**src/rtl/mem_access_pkg.sv**
```systemverilog
// rtl/mem_access_pkg.sv - shared widths, FSM states and request record for the data-memory controller
package mem_access_pkg;

    localparam int DATA_W    = 8;
    localparam int ADDR_W    = 8;
    localparam int MEM_DEPTH = 33;

    typedef enum logic [2:0] {
        IDLE  = 3'd0,
        ISSUE = 3'd1,
        WAIT  = 3'd2,
        CAPT  = 3'd3,
        RESP  = 3'd4
    } state_t;

    typedef struct packed {
        logic              we;
        logic [ADDR_W-1:0] addr;
        logic [DATA_W-1:0] wdata;
    } mem_req_t;

endpackage

```
**src/rtl/mem_addr_check.sv**
```systemverilog
// rtl/mem_addr_check.sv - combinational in-range comparator for data-memory word addresses
module mem_addr_check #(
    parameter int ADDR_W    = 8,
    parameter int MEM_DEPTH = 33
) (
    input  logic [ADDR_W-1:0] addr,
    output logic              in_range
);

    assign in_range = (32'(addr) < 32'(MEM_DEPTH));

endmodule

```
**src/rtl/mem_access_ctrl.sv**
```systemverilog
// rtl/mem_access_ctrl.sv - one-at-a-time load/store controller for the 33-word data memory; MEM_BOUNDS_CHECK_EN adds address range checking
module mem_access_ctrl
    import mem_access_pkg::*;
(
    input  logic              clk,
    input  logic              rst_n,
    input  logic              req_valid,
    output logic              req_ready,
    input  logic              req_we,
    input  logic [ADDR_W-1:0] req_addr,
    input  logic [DATA_W-1:0] req_wdata,
    output logic              rsp_valid,
    input  logic              rsp_ready,
    output logic [DATA_W-1:0] rsp_rdata,
    output logic              rsp_err,
    output logic [DATA_W-1:0] mem_din,
    output logic [ADDR_W-1:0] mem_addr,
    output logic              mem_w,
    input  logic [DATA_W-1:0] mem_dout
);

    state_t            state;
    state_t            state_nxt;
    mem_req_t          req_q;
    logic [DATA_W-1:0] rdata_q;
    logic              addr_ok;
    logic              accept;

    assign accept = (state == IDLE) && req_valid;

`ifdef MEM_BOUNDS_CHECK_EN
    logic err_q;

    mem_addr_check #(
        .ADDR_W    (ADDR_W),
        .MEM_DEPTH (MEM_DEPTH)
    ) u_addr_check (
        .addr     (req_q.addr),
        .in_range (addr_ok)
    );

    always_ff @(posedge clk or negedge rst_n) begin
        if (!rst_n) begin
            err_q <= 1'b0;
        end else if (state == ISSUE) begin
            err_q <= !addr_ok;
        end
    end

    assign rsp_err = err_q;
`else
    assign addr_ok = 1'b1;
    assign rsp_err = 1'b0;
`endif

    always_ff @(posedge clk or negedge rst_n) begin
        if (!rst_n) begin
            state <= IDLE;
        end else begin
            state <= state_nxt;
        end
    end

    // mem_w is decoded from state so an async reset drops an in-flight store before the next edge
    always_comb begin
        state_nxt = state;
        req_ready = 1'b0;
        rsp_valid = 1'b0;
        mem_w     = 1'b1;
        case (state)
            IDLE: begin
                req_ready = 1'b1;
                if (req_valid) begin
                    state_nxt = ISSUE;
                end
            end
            ISSUE: begin
                mem_w = !(req_q.we && addr_ok);
                if (req_q.we || !addr_ok) begin
                    state_nxt = RESP;
                end else begin
                    state_nxt = WAIT;
                end
            end
            WAIT: begin
                state_nxt = CAPT;
            end
            CAPT: begin
                state_nxt = RESP;
            end
            RESP: begin
                rsp_valid = 1'b1;
                if (rsp_ready) begin
                    state_nxt = IDLE;
                end
            end
            default: begin
                state_nxt = IDLE;
            end
        endcase
    end

    // The latched request doubles as the memory pin drive, so pins hold between transactions
    always_ff @(posedge clk or negedge rst_n) begin
        if (!rst_n) begin
            req_q   <= '0;
            rdata_q <= '0;
        end else begin
            if (accept) begin
                req_q.we    <= req_we;
                req_q.addr  <= req_addr;
                req_q.wdata <= req_wdata;
            end
            if (state == ISSUE) begin
                rdata_q <= '0;
            end else if (state == CAPT) begin
                rdata_q <= mem_dout;
            end
        end
    end

    assign mem_addr  = req_q.addr;
    assign mem_din   = req_q.wdata;
    assign rsp_rdata = rdata_q;

endmodule

```
**config.mk**
```make
export PLATFORM = asap7
export DESIGN_NAME = mem_access_ctrl
export DESIGN_NICKNAME = d
export VERILOG_FILES = /design/src/rtl/mem_access_pkg.sv /design/src/rtl/mem_addr_check.sv /design/src/rtl/mem_access_ctrl.sv
export SDC_FILE = /design/constraint.sdc
export NUM_CORES = 1
export LEC_CHECK = 0
export BUFFER_PORTS_ARGS = -buffer_cell BUFx3_ASAP7_75t_R
export CORE_AREA = 1.5 1.5 8.8 9
export CORNER = WC
export CTS_CLUSTER_SIZE = 30
export DETAILED_ROUTE_END_ITERATION = 16
export DIE_AREA = 0 0 10.3 10.5
export PLACE_DENSITY_LB_ADDON = 0.12
export SYNTH_ARGS = -nofsm -noshare
export SYNTH_HDL_FRONTEND = slang
export SYNTH_SLANG_ARGS = --single-unit
```
**constraint.sdc**
```tcl
# times in ps, capacitances in fF
create_clock -name clk -period 410 [get_ports clk]
set_input_delay 20.5 -clock clk [delete_from_list [all_inputs] [get_ports clk]]
set_output_delay 20.5 -clock clk [all_outputs]
set_load 5 [all_outputs]
```
== After elaboration in Yosys (flattened, before gate mapping) ==
Cells that the tools add are included.

* Output and inout bits: 28
* Flip-flop bits (word level): 28
* Logic and storage cells: 25
* Input bits: 29

* Multiplexer cells: 9
* Equality and inequality tests: 6
* Reductions and logical operators: 5

{| class="wikitable"
|+ Operators with widths
! cell !! count
|-
| $mux 8 || 2
|-
| $pmux 3 s5 || 1
|-
| $mux 3 || 3
|-
| $eq 3x2->1 const B || 2
|-
| $ne 2x2->1 const B || 2
|-
| $eq 3x1->1 const B || 1
|-
| $eq 3x3->1 const B || 1
|-
| $logic_not 3->1 || 1
|-
| $mux 1 || 3
|-
| $reduce_and 2->1 || 1
|-
| $reduce_bool 2->1 || 1
|-
| $logic_and 1x1->1 || 1
|-
| $logic_not 1->1 || 1
|}

== Depth between registers and ports, before layout ==
Gate-level depths: netlist (run 1).

* Depth after elaboration: 3
* Depth in mapped cells: 5
* Gate-level depth less buffers: 3

== Least setup slack after synthesis (run 1) ==
No wires, ideal clock.

* Path type: register -> register
* Start: reg state[2]
* End: reg state[2]
* Cell stages (with the launch flop): 5
* Setup time: 33.3 ps
* Data required time: 376.7 ps
* Data arrival time: 279.9 ps
* Buffers on the path: 1
* Path slack: 96.8 ps
* Clock period less this slack: 313.2 ps
* Path through: DFFASRHQNx1 INVx2 AND3x4 AO32x1 BUFx2

* Word-level cells in the longest chain between the ends: 3
* Elaborated cells on any way between the ends: 9
* Classes of those cells: 6 x eq/ne; 1 x mux; 2 x reduce/logical

{| class="wikitable"
|+ RTL lines
! element !! line !! text
|-
| from (decl) || mem_access_ctrl.sv:22 || <nowiki>state_t state;</nowiki>
|-
| from (signal assigned) || mem_access_ctrl.sv:60 || <nowiki>state <= state_nxt;</nowiki>
|-
| $eq 3x3->1 or $logic_not 3->1 (tied branches) || mem_access_ctrl.sv:70 || <nowiki>case (state)</nowiki>
|-
| $ne 2x2->1 (no source line) || n/a ||
|-
| $reduce_and 2->1 (no source line) || n/a ||
|}

Several ways; a longest one is shown, not always the timed one.
A chain may end at the register's enable or synchronous reset.

== Worst setup path in the final report (run 1) ==
* Start: reg state[2]
* End: out mem_w

* Word-level cells in the longest chain between the ends: 2

{| class="wikitable"
|+ RTL lines
! element !! line !! text
|-
| $eq 3x1->1 || mem_access_ctrl.sv:70 ||
|-
| $mux 1 || mem_access_ctrl.sv:70 ||
|-
| to (decl) || mem_access_ctrl.sv:18 || <nowiki>output logic mem_w,</nowiki>
|}

Every way passes these cells.

==> qor.txt, run 1 <==
Status: finished clean
H-tree levels: 1
Fraction of post-synthesis cell area in the top cell type by area: 51.3%
Final period util: 93.6%
Hold Violations, Final: 0
Transition time of the tightest slew-check pin: 190 ps
Layout overhead on the synthesized area: 47.1%
Sinks on Clock Net: 28
Startpoint of the lowest-slack register-to-register path: state[2]$_DFFE_PN0P_
Count of max-cap constraint violations: 0
Unique cell type count in the Yosys netlist: 22
Yosys warning count: 1
Clock tree from TritonCTS: done
Setup repair bufs after CTS: 0
Total detailed-routing wirelength: 438 um
Starting density of the core: 39.2%
Via count: 1607
Area of the core: 52.8 um^2
Critical path's slowest cell: DFFASRHQNx1_ASAP7_75t_R
Fin Clk Skew: 5.57 ps
Crit path largest cell delay: 132 ps
CP delay by family, top: flip-flops
Required time at the worst-slack endpoint: 390 ps
Via density: 4.99
Top FF cell, synth: DFFASRHQNx1_ASAP7_75t_R
Maximum number of pins on one net before global-route repair: 35
Unrepaired setup endpoints after global routing: false
Antenna-violating nets left: 0
Fraction of the yosys area taken by sequential cells: 51.3%
Pins Over Slew Limit: 0
HPWL Detailed: 318 um
Origin of the worst setup path: state[2]$_DFFE_PN0P_
Antenna diode count: 0
Worst min-delay path category: in -> reg
CP arrival: 363 ps
Critical path buffer and inverter count: 2
Terminating pin of the worst hold path: rsp_rdata[7]$_DFFE_PN0P_
Max Freq: 2610 MHz
Most frequent cell after synthesis: INVx1_ASAP7_75t_R
Static leakage: 316 nW
WL per Instance: 1.36 um
Flip-flop and latch count after synthesis: 28
Total die area: 108 um^2
Clock buffer count from CTS: 3
Type of origin of the critical path: register
Count of endpoints failing setup in the final report: 0
Synth Area per Inst: 0.136 um^2
Cells taking the most area after synthesis: DFFASRHQNx1_ASAP7_75t_R, BUFx2_ASAP7_75t_R, INVx1_ASAP7_75t_R
Max_slew headroom: 40.7%
Power per cell area: 12400 nW/um^2
Worst hold path stage count: 5
Minimum period implied by the final worst setup slack: 384 ps
I/O pin cnt: 57
All-layer global routing usage: 5.12%
Count of TritonRoute iterations in the first routing pass: 2
Drc violations: 0
CP Max Fanout: 10
GR Overflow Total: 0
Worst supply voltage drop on vdd: 2320 uV
Number of standard cells after synthesis: 152
Worst-case register-to-register setup slack: 70 ps
CTS Root Cell: BUFx2_ASAP7_75t_R
Critical R2R Capture: mem_addr[5]$_DFFE_PN0P_
Violation count after the first detailed-routing iteration: 16
Setup tns final: 0 ps
Final weighted congestion in routability-driven placement: 0.530
Synth top cells by count: INVx1_ASAP7_75t_R, DFFASRHQNx1_ASAP7_75t_R, BUFx2_ASAP7_75t_R
Via count of the first global-routing pass: 1715
Library cell with the largest summed area after synthesis: DFFASRHQNx1_ASAP7_75t_R
Share of synthesized flip-flops with an asynchronous set or reset: 100%
Ordered cell list for the critical path: INVx2 > OR4x1 > BUFx3
Nets@finish: 298
Worst Min Path Start: mem_dout[7]
Final core utilization: 57.7%
Count of fill cells added during filler insertion: 317
Standard-cell row count: 27
Maximum buffer depth of the clock tree: 2
Worst Reg-to-Reg Cells: 3
Setup CP Type: reg -> out
Number of port buffers: 55
Skew-Pair Late Insertion Delay: 75 ps
Die Ht: 10.5 um
Die W: 10.3 um
First-pass GRT wire length: 729 um
Share of layout cells above drive strength 1: 49.6%
CTS clk-pin slew, worst paths: 69 ps
Total power consumption of the routed design: 0.000377 W
Capturing element type of the critical path: primary output
Post-synth design cell area: 20.7 um^2
[logic make-up (layout without fill, tap and decap cells)]
kind of cell | Yosys count | count (layout) | synth area share (%)
flops | 28 | 28 | 51.3
compound gates | 28 | 28 | 14.2
buf+inv | 61 | 150 | 18.8
simple gates | 33 | 33 | 15.2
other cells | 2 | 29 | 0.423
[sequential cells by signal (all words and copies together) (netlist names)]
name / flops
rsp_rdata: 8
mem_addr: 8
mem_din: 8
state: 3
req_q: 1
[cell usage in the layout (no fill, tap or decap)]
| cell | instances |
|---|---|
| NAND2x1_ASAP7_75t_R | 1 |
| AND3x4_ASAP7_75t_R | 1 |
| OR4x1_ASAP7_75t_R | 9 |
| AO21x1_ASAP7_75t_R | 4 |
| AO32x1_ASAP7_75t_R | 1 |
| BUFx3_ASAP7_75t_R | 56 |
| TIELOx1_ASAP7_75t_R | 1 |
| AO21x2_ASAP7_75t_R | 13 |
| BUFx5_ASAP7_75t_R | 1 |
| TIEHIx1_ASAP7_75t_R | 28 |
| OA21x2_ASAP7_75t_R | 1 |
| AND2x2_ASAP7_75t_R | 2 |
| INVx1_ASAP7_75t_R | 35 |
| AND3x1_ASAP7_75t_R | 2 |
| OA211x2_ASAP7_75t_R | 1 |
| BUFx8_ASAP7_75t_R | 1 |
| OAI21x1_ASAP7_75t_R | 8 |
| AND4x1_ASAP7_75t_R | 1 |
| DFFASRHQNx1_ASAP7_75t_R | 28 |
| INVx2_ASAP7_75t_R | 1 |
| BUFx2_ASAP7_75t_R | 56 |
| NOR2x1_ASAP7_75t_R | 17 |
[worst max-delay path by stage]
stage | slack (ps) | endpoint | cells after the start
floorplan | 97 | state[2]$_DFFE_PN0P_ | 4
global placement | 90 | mem_addr[5]$_DFFE_PN0P_ | 3
detailed placement | 85 | mem_addr[5]$_DFFE_PN0P_ | 3
global route | 15 | mem_w | 4
finish | 26 | mem_w | 3
CTS | 11 | mem_w | 4
[through the flow]
stage / cell area (um^2) / instances / setup slack, ps / hold WS (ps)
final: 30.4 / 322 / 26.3 / 2.71
after global routing: 30.4 / 322 / 14.7 / 1.49
after CTS: 30.3 / 321 / 11.0 / 0.980
after detailed placement: 26.2 / 266 / 84.8 / 45.7
after global placement: 26.2 / 266 / 90.3 / 44.7
after floorplan: 21.9 / 179 / 96.8 / -7.75
[power by group]
| group | leakage [nW] | switching, W | internal [W] |
|---|---|---|---|
| clock network | 6.13 | 0.0000185 | 0.0000124 |
| registers | 61.7 | 0.0000240 | 0.000106 |
| logic | 248 | 0.000120 | 0.0000957 |
[repair_timing]
| item | in CTS | in global routing |
|---|---|---|
| hold endpoints to repair | 55 | 1 |
| setup endpoints to repair | 0 | 1 |
| hold buffers | 51 | 1 |
| resized for setup | 0 | 1 |
[layer usage]
layer | track usage, % | up-vias | routed length (um)
M1 | - | 649 | -
M2 | 9.87 | 841 | 166
M3 | 10.5 | 83 | 205
M4 | 2.12 | 34 | 33
M5 | 2.54 | 0 | 32
M6 | 0 | 0 | 0
M7 | 0 | - | 0
[cell type report]
type                            instances  area [um^2]  area share, %
Timing Repair Buffer                  110         8.88           29.2
Tap cell                               54         1.57           5.18
Sequential cell                        28         10.6           34.9
Inverter                               36         1.59           5.23
Tie cell                               29         1.27           4.17
Multi-Input combinational cell         61         6.09           20.0
Clock buffer                            4        0.394           1.29
[worst reg2reg max path, stage by stage (launching register included)]
cell	delay (ps)
DFFASRHQNx1_ASAP7_75t_R	132
AND4x1_ASAP7_75t_R	60
BUFx5_ASAP7_75t_R	67
AO21x2_ASAP7_75t_R	60
(Power assumes the default switching activity.)
==> inputs of run 2 (changes only) <==
--- a/config.mk
+++ b/config.mk
@@ -11,7 +11,7 @@
 export CTS_CLUSTER_SIZE = 30
 export DETAILED_ROUTE_END_ITERATION = 16
 export DIE_AREA = 0 0 10.3 10.5
-export PLACE_DENSITY_LB_ADDON = 0.12
+export PLACE_DENSITY = 0.75
 export SYNTH_ARGS = -nofsm -noshare
 export SYNTH_HDL_FRONTEND = slang
 export SYNTH_SLANG_ARGS = --single-unit
==> run 2 against run 1 <==
  * Combinational power hardly changed
  * Largest cell class unchanged
  * Clock power is 26% lower
  * Non-clock buffer count is 4 lower
  * Final cell count is 1.6% lower
  * Power is 2.9% lower
  * Final area is 1.6% lower
  * Die area stayed put
==> qor.txt, run 2 (synthesized netlist as in run 1, its figures left out) <==
HPWL Detailed: 303 um (was 318 um)
Total detailed-routing wirelength: 394 um (was 438 um)
Critical path's slowest cell: DFFASRHQNx1_ASAP7_75t_R (unchanged)
Antenna-violating nets left: 0 (unchanged)
Pins Over Slew Limit: 0 (unchanged)
Count of endpoints failing setup in the final report: 0 (unchanged)
WL per Instance: 1.24 um (was 1.36 um)
Count of max-cap constraint violations: 0 (unchanged)
Max_slew headroom: 43.0% (was 40.7%)
Die W: 10.3 um (unchanged)
Nets@finish: 294 (was 298)
Area of the core: 52.8 um^2 (unchanged)
CTS Root Cell: BUFx2_ASAP7_75t_R (unchanged)
Setup CP Type: reg -> out (unchanged)
Commonest cells after routing, fill and taps aside: BUFx3_ASAP7_75t_R, BUFx2_ASAP7_75t_R, INVx1_ASAP7_75t_R (was BUFx2_ASAP7_75t_R, BUFx3_ASAP7_75t_R, INVx1_ASAP7_75t_R)
I/O pin cnt: 57 (unchanged)
Switching component of the power: 0.000159 W (was 0.000163 W)
Layout overhead on the synthesized area: 44.8% (was 47.1%)
Required time at the worst-slack endpoint: 390 ps (about the same)
Total die area: 108 um^2 (unchanged)
Via count of the first global-routing pass: 1550 (was 1715)
Violation count after the first detailed-routing iteration: 11 (was 16)
Final-layout worst hold slack: 3.28 ps (was 2.71 ps)
Routed length on M4: 27 um (was 33 um)
Antenna diode count: 0 (unchanged)
Maximum buffer depth of the clock tree: 2 (unchanged)
Setup tns final: 0 ps (unchanged)
Post-placement setup slack: 85.4 ps (was 84.8 ps)
Drc violations: 0 (unchanged)
Via count: 1538 (was 1607)
Dpl cell area: 26.2 um^2 (unchanged)
Clock Power Share: 6.3% (was 8.2%)
Status: finished clean (unchanged)
Hold Violations, Final: 0 (unchanged)
Worst supply voltage drop on vdd: 2410 uV (was 2320 uV)
Final period util: 95.5% (was 93.6%)
Proportion of power drawn by flip-flops and latches: 35.4% (was 34.4%)
Sinks on Clock Net: 28 (unchanged)
Max Freq: 2550 MHz (was 2610 MHz)
Clock buffer count from CTS: 3 (unchanged)
Static leakage: 309 nW (was 316 nW)
CP Max Fanout: 13 (was 10)
Type of origin of the critical path: register (unchanged)
Minimum period implied by the final worst setup slack: 392 ps (was 384 ps)
Storage element area: 10.6 um^2 (unchanged)
Via density: 4.85 (was 4.99)
Starting density of the core: 39.2% (unchanged)
CP arrival: 371 ps (was 363 ps)
Crit path largest cell delay: 101 ps (was 132 ps)
H-tree levels: 1 (unchanged)
CTS clk-pin slew, worst paths: 66 ps (was 69 ps)
CP delay by family, top: buffers and inverters (was flip-flops)
M3 wire length: 201 um (was 205 um)
Capturing element type of the critical path: primary output (unchanged)
Standard-cell row count: 27 (unchanged)
Setup repair bufs after CTS: 0 (unchanged)
All-layer global routing usage: 4.54% (was 5.12%)
Combinational group share of total power: 58.3% (was 57.4%)
Final design area excluding fillers: 29.9 um^2 (was 30.4 um^2)
Sum of routed wire segments on M2: 133 um (was 166 um)
Share of layout cells above drive strength 1: 48.7% (was 49.6%)
Unrepaired setup endpoints after global routing: false (unchanged)
Final weighted congestion in routability-driven placement: 0.510 (was 0.530)
Number of port buffers: 55 (unchanged)
Maximum number of pins on one net before global-route repair: 35 (unchanged)
Count of TritonRoute iterations in the first routing pass: 3 (was 2)
Critical path buffer and inverter count: 3 (was 2)
Worst Setup Slack, final: 18.4 ps (was 26.3 ps)
Fin Clk Skew: 7.90 ps (was 5.57 ps)
GR Overflow Total: 0 (unchanged)
Final core utilization: 56.7% (was 57.7%)
Transition time of the tightest slew-check pin: 182 ps (was 190 ps)
Commonest non-fill, non-tap cell in the layout: BUFx3_ASAP7_75t_R
Int Power: 0.000207 W (was 0.000214 W)
Area of the multi-input gates: 6.09 um^2 (unchanged)
Power per cell area: 12200 nW/um^2 (was 12400 nW/um^2)
Ordered cell list for the critical path: BUFx2 > INVx1 > OR4x1 > BUFx3 (was INVx2 > OR4x1 > BUFx3)
Skew-Pair Late Insertion Delay: 74 ps (was 75 ps)
Clock tree from TritonCTS: done (unchanged)
First-pass GRT wire length: 650 um (was 729 um)
Count of fill cells added during filler insertion: 313 (was 317)
Worst min-delay path category: in -> reg (unchanged)
Die Ht: 10.5 um (unchanged)
Proportion of total power due to net switching: 43.4% (was 43.2%)
==> run 2: changes by cell type in the layout (fill, tap and decap cells not counted) <==
cell	change
BUFx3_ASAP7_75t_R	-1
BUFx2_ASAP7_75t_R	-3
BUFx8_ASAP7_75t_R	-1
==> run 2: power groups by stage <==
stage / Sequential (W) / Clock [W] / Combinational [W]
2_1_floorplan: 0.000130 / 0 / 0.000177
3_3_place_gp: 0.000131 / 0 / 0.000208
3_5_place_dp: 0.000131 / 0 / 0.000210
4_1_cts: 0.000130 / 0.0000238 / 0.000216
5_1_grt: 0.000132 / 0.0000250 / 0.000223
6_report: 0.000129 / 0.0000230 / 0.000213
==> run 2: cell type report <==
cell class,instances,area share [%]
Inverter,36,5.31
Tie cell,29,4.24
Tap cell,54,5.26
Timing Repair Buffer,106,28.6
Clock buffer,3,0.731
Multi-Input combinational cell,61,20.4
Sequential cell,28,35.5
==> run 2: final timing paths <==
check / end / startpoint / cells after the start / slack, ps
min in group asynchronous: rsp_rdata[2]$_DFFE_PN0P_ / rst_n / 3 / 9
min: rsp_rdata[0]$_DFFE_PN0P_ / mem_dout[0] / 5 / 3
max: mem_w / state[1]$_DFFE_PN0P_ / 4 / 18
min reg2reg: rsp_rdata[7]$_DFFE_PN0P_ / rsp_rdata[7]$_DFFE_PN0P_ / 1 / 80
max in group asynchronous: mem_addr[7]$_DFFE_PN0P_ / rst_n / 3 / 353
max reg2reg: mem_din[6]$_DFFE_PN0P_ / state[2]$_DFFE_PN0P_ / 3 / 66
==> run 2: worst reg2reg max path, stage delays in order (launching register included) <==
cell and delay [ps]:
DFFASRHQNx1_ASAP7_75t_R 130, AND4x1_ASAP7_75t_R 59, BUFx5_ASAP7_75t_R 62, AO21x2_ASAP7_75t_R 69
==> run 2: per-stage QoR <==
step,std cells,power [W]
after global placement,266,0.000339
after global routing,317,0.000380
final,317,0.000366
after detailed placement,266,0.000341
after CTS,316,0.000369
after floorplan,179,0.000308
==> run 2: per-layer routing <==
metal	track usage [%]	vias to the layer above	share of wire, %
M7	0	-	0
M3	9.92	79	51
M4	1.39	37	6.9
M1	-	640	-
M6	0	0	0
M5	3.12	0	8.1
M2	7.72	782	34
==> run 2: repair_timing <==
| item | in CTS | in global routing |
|---|---|---|
| hold endpoints to repair | 55 | 1 |
| hold buffers | 47 | 1 |
| gates resized for setup | 0 | 0 |
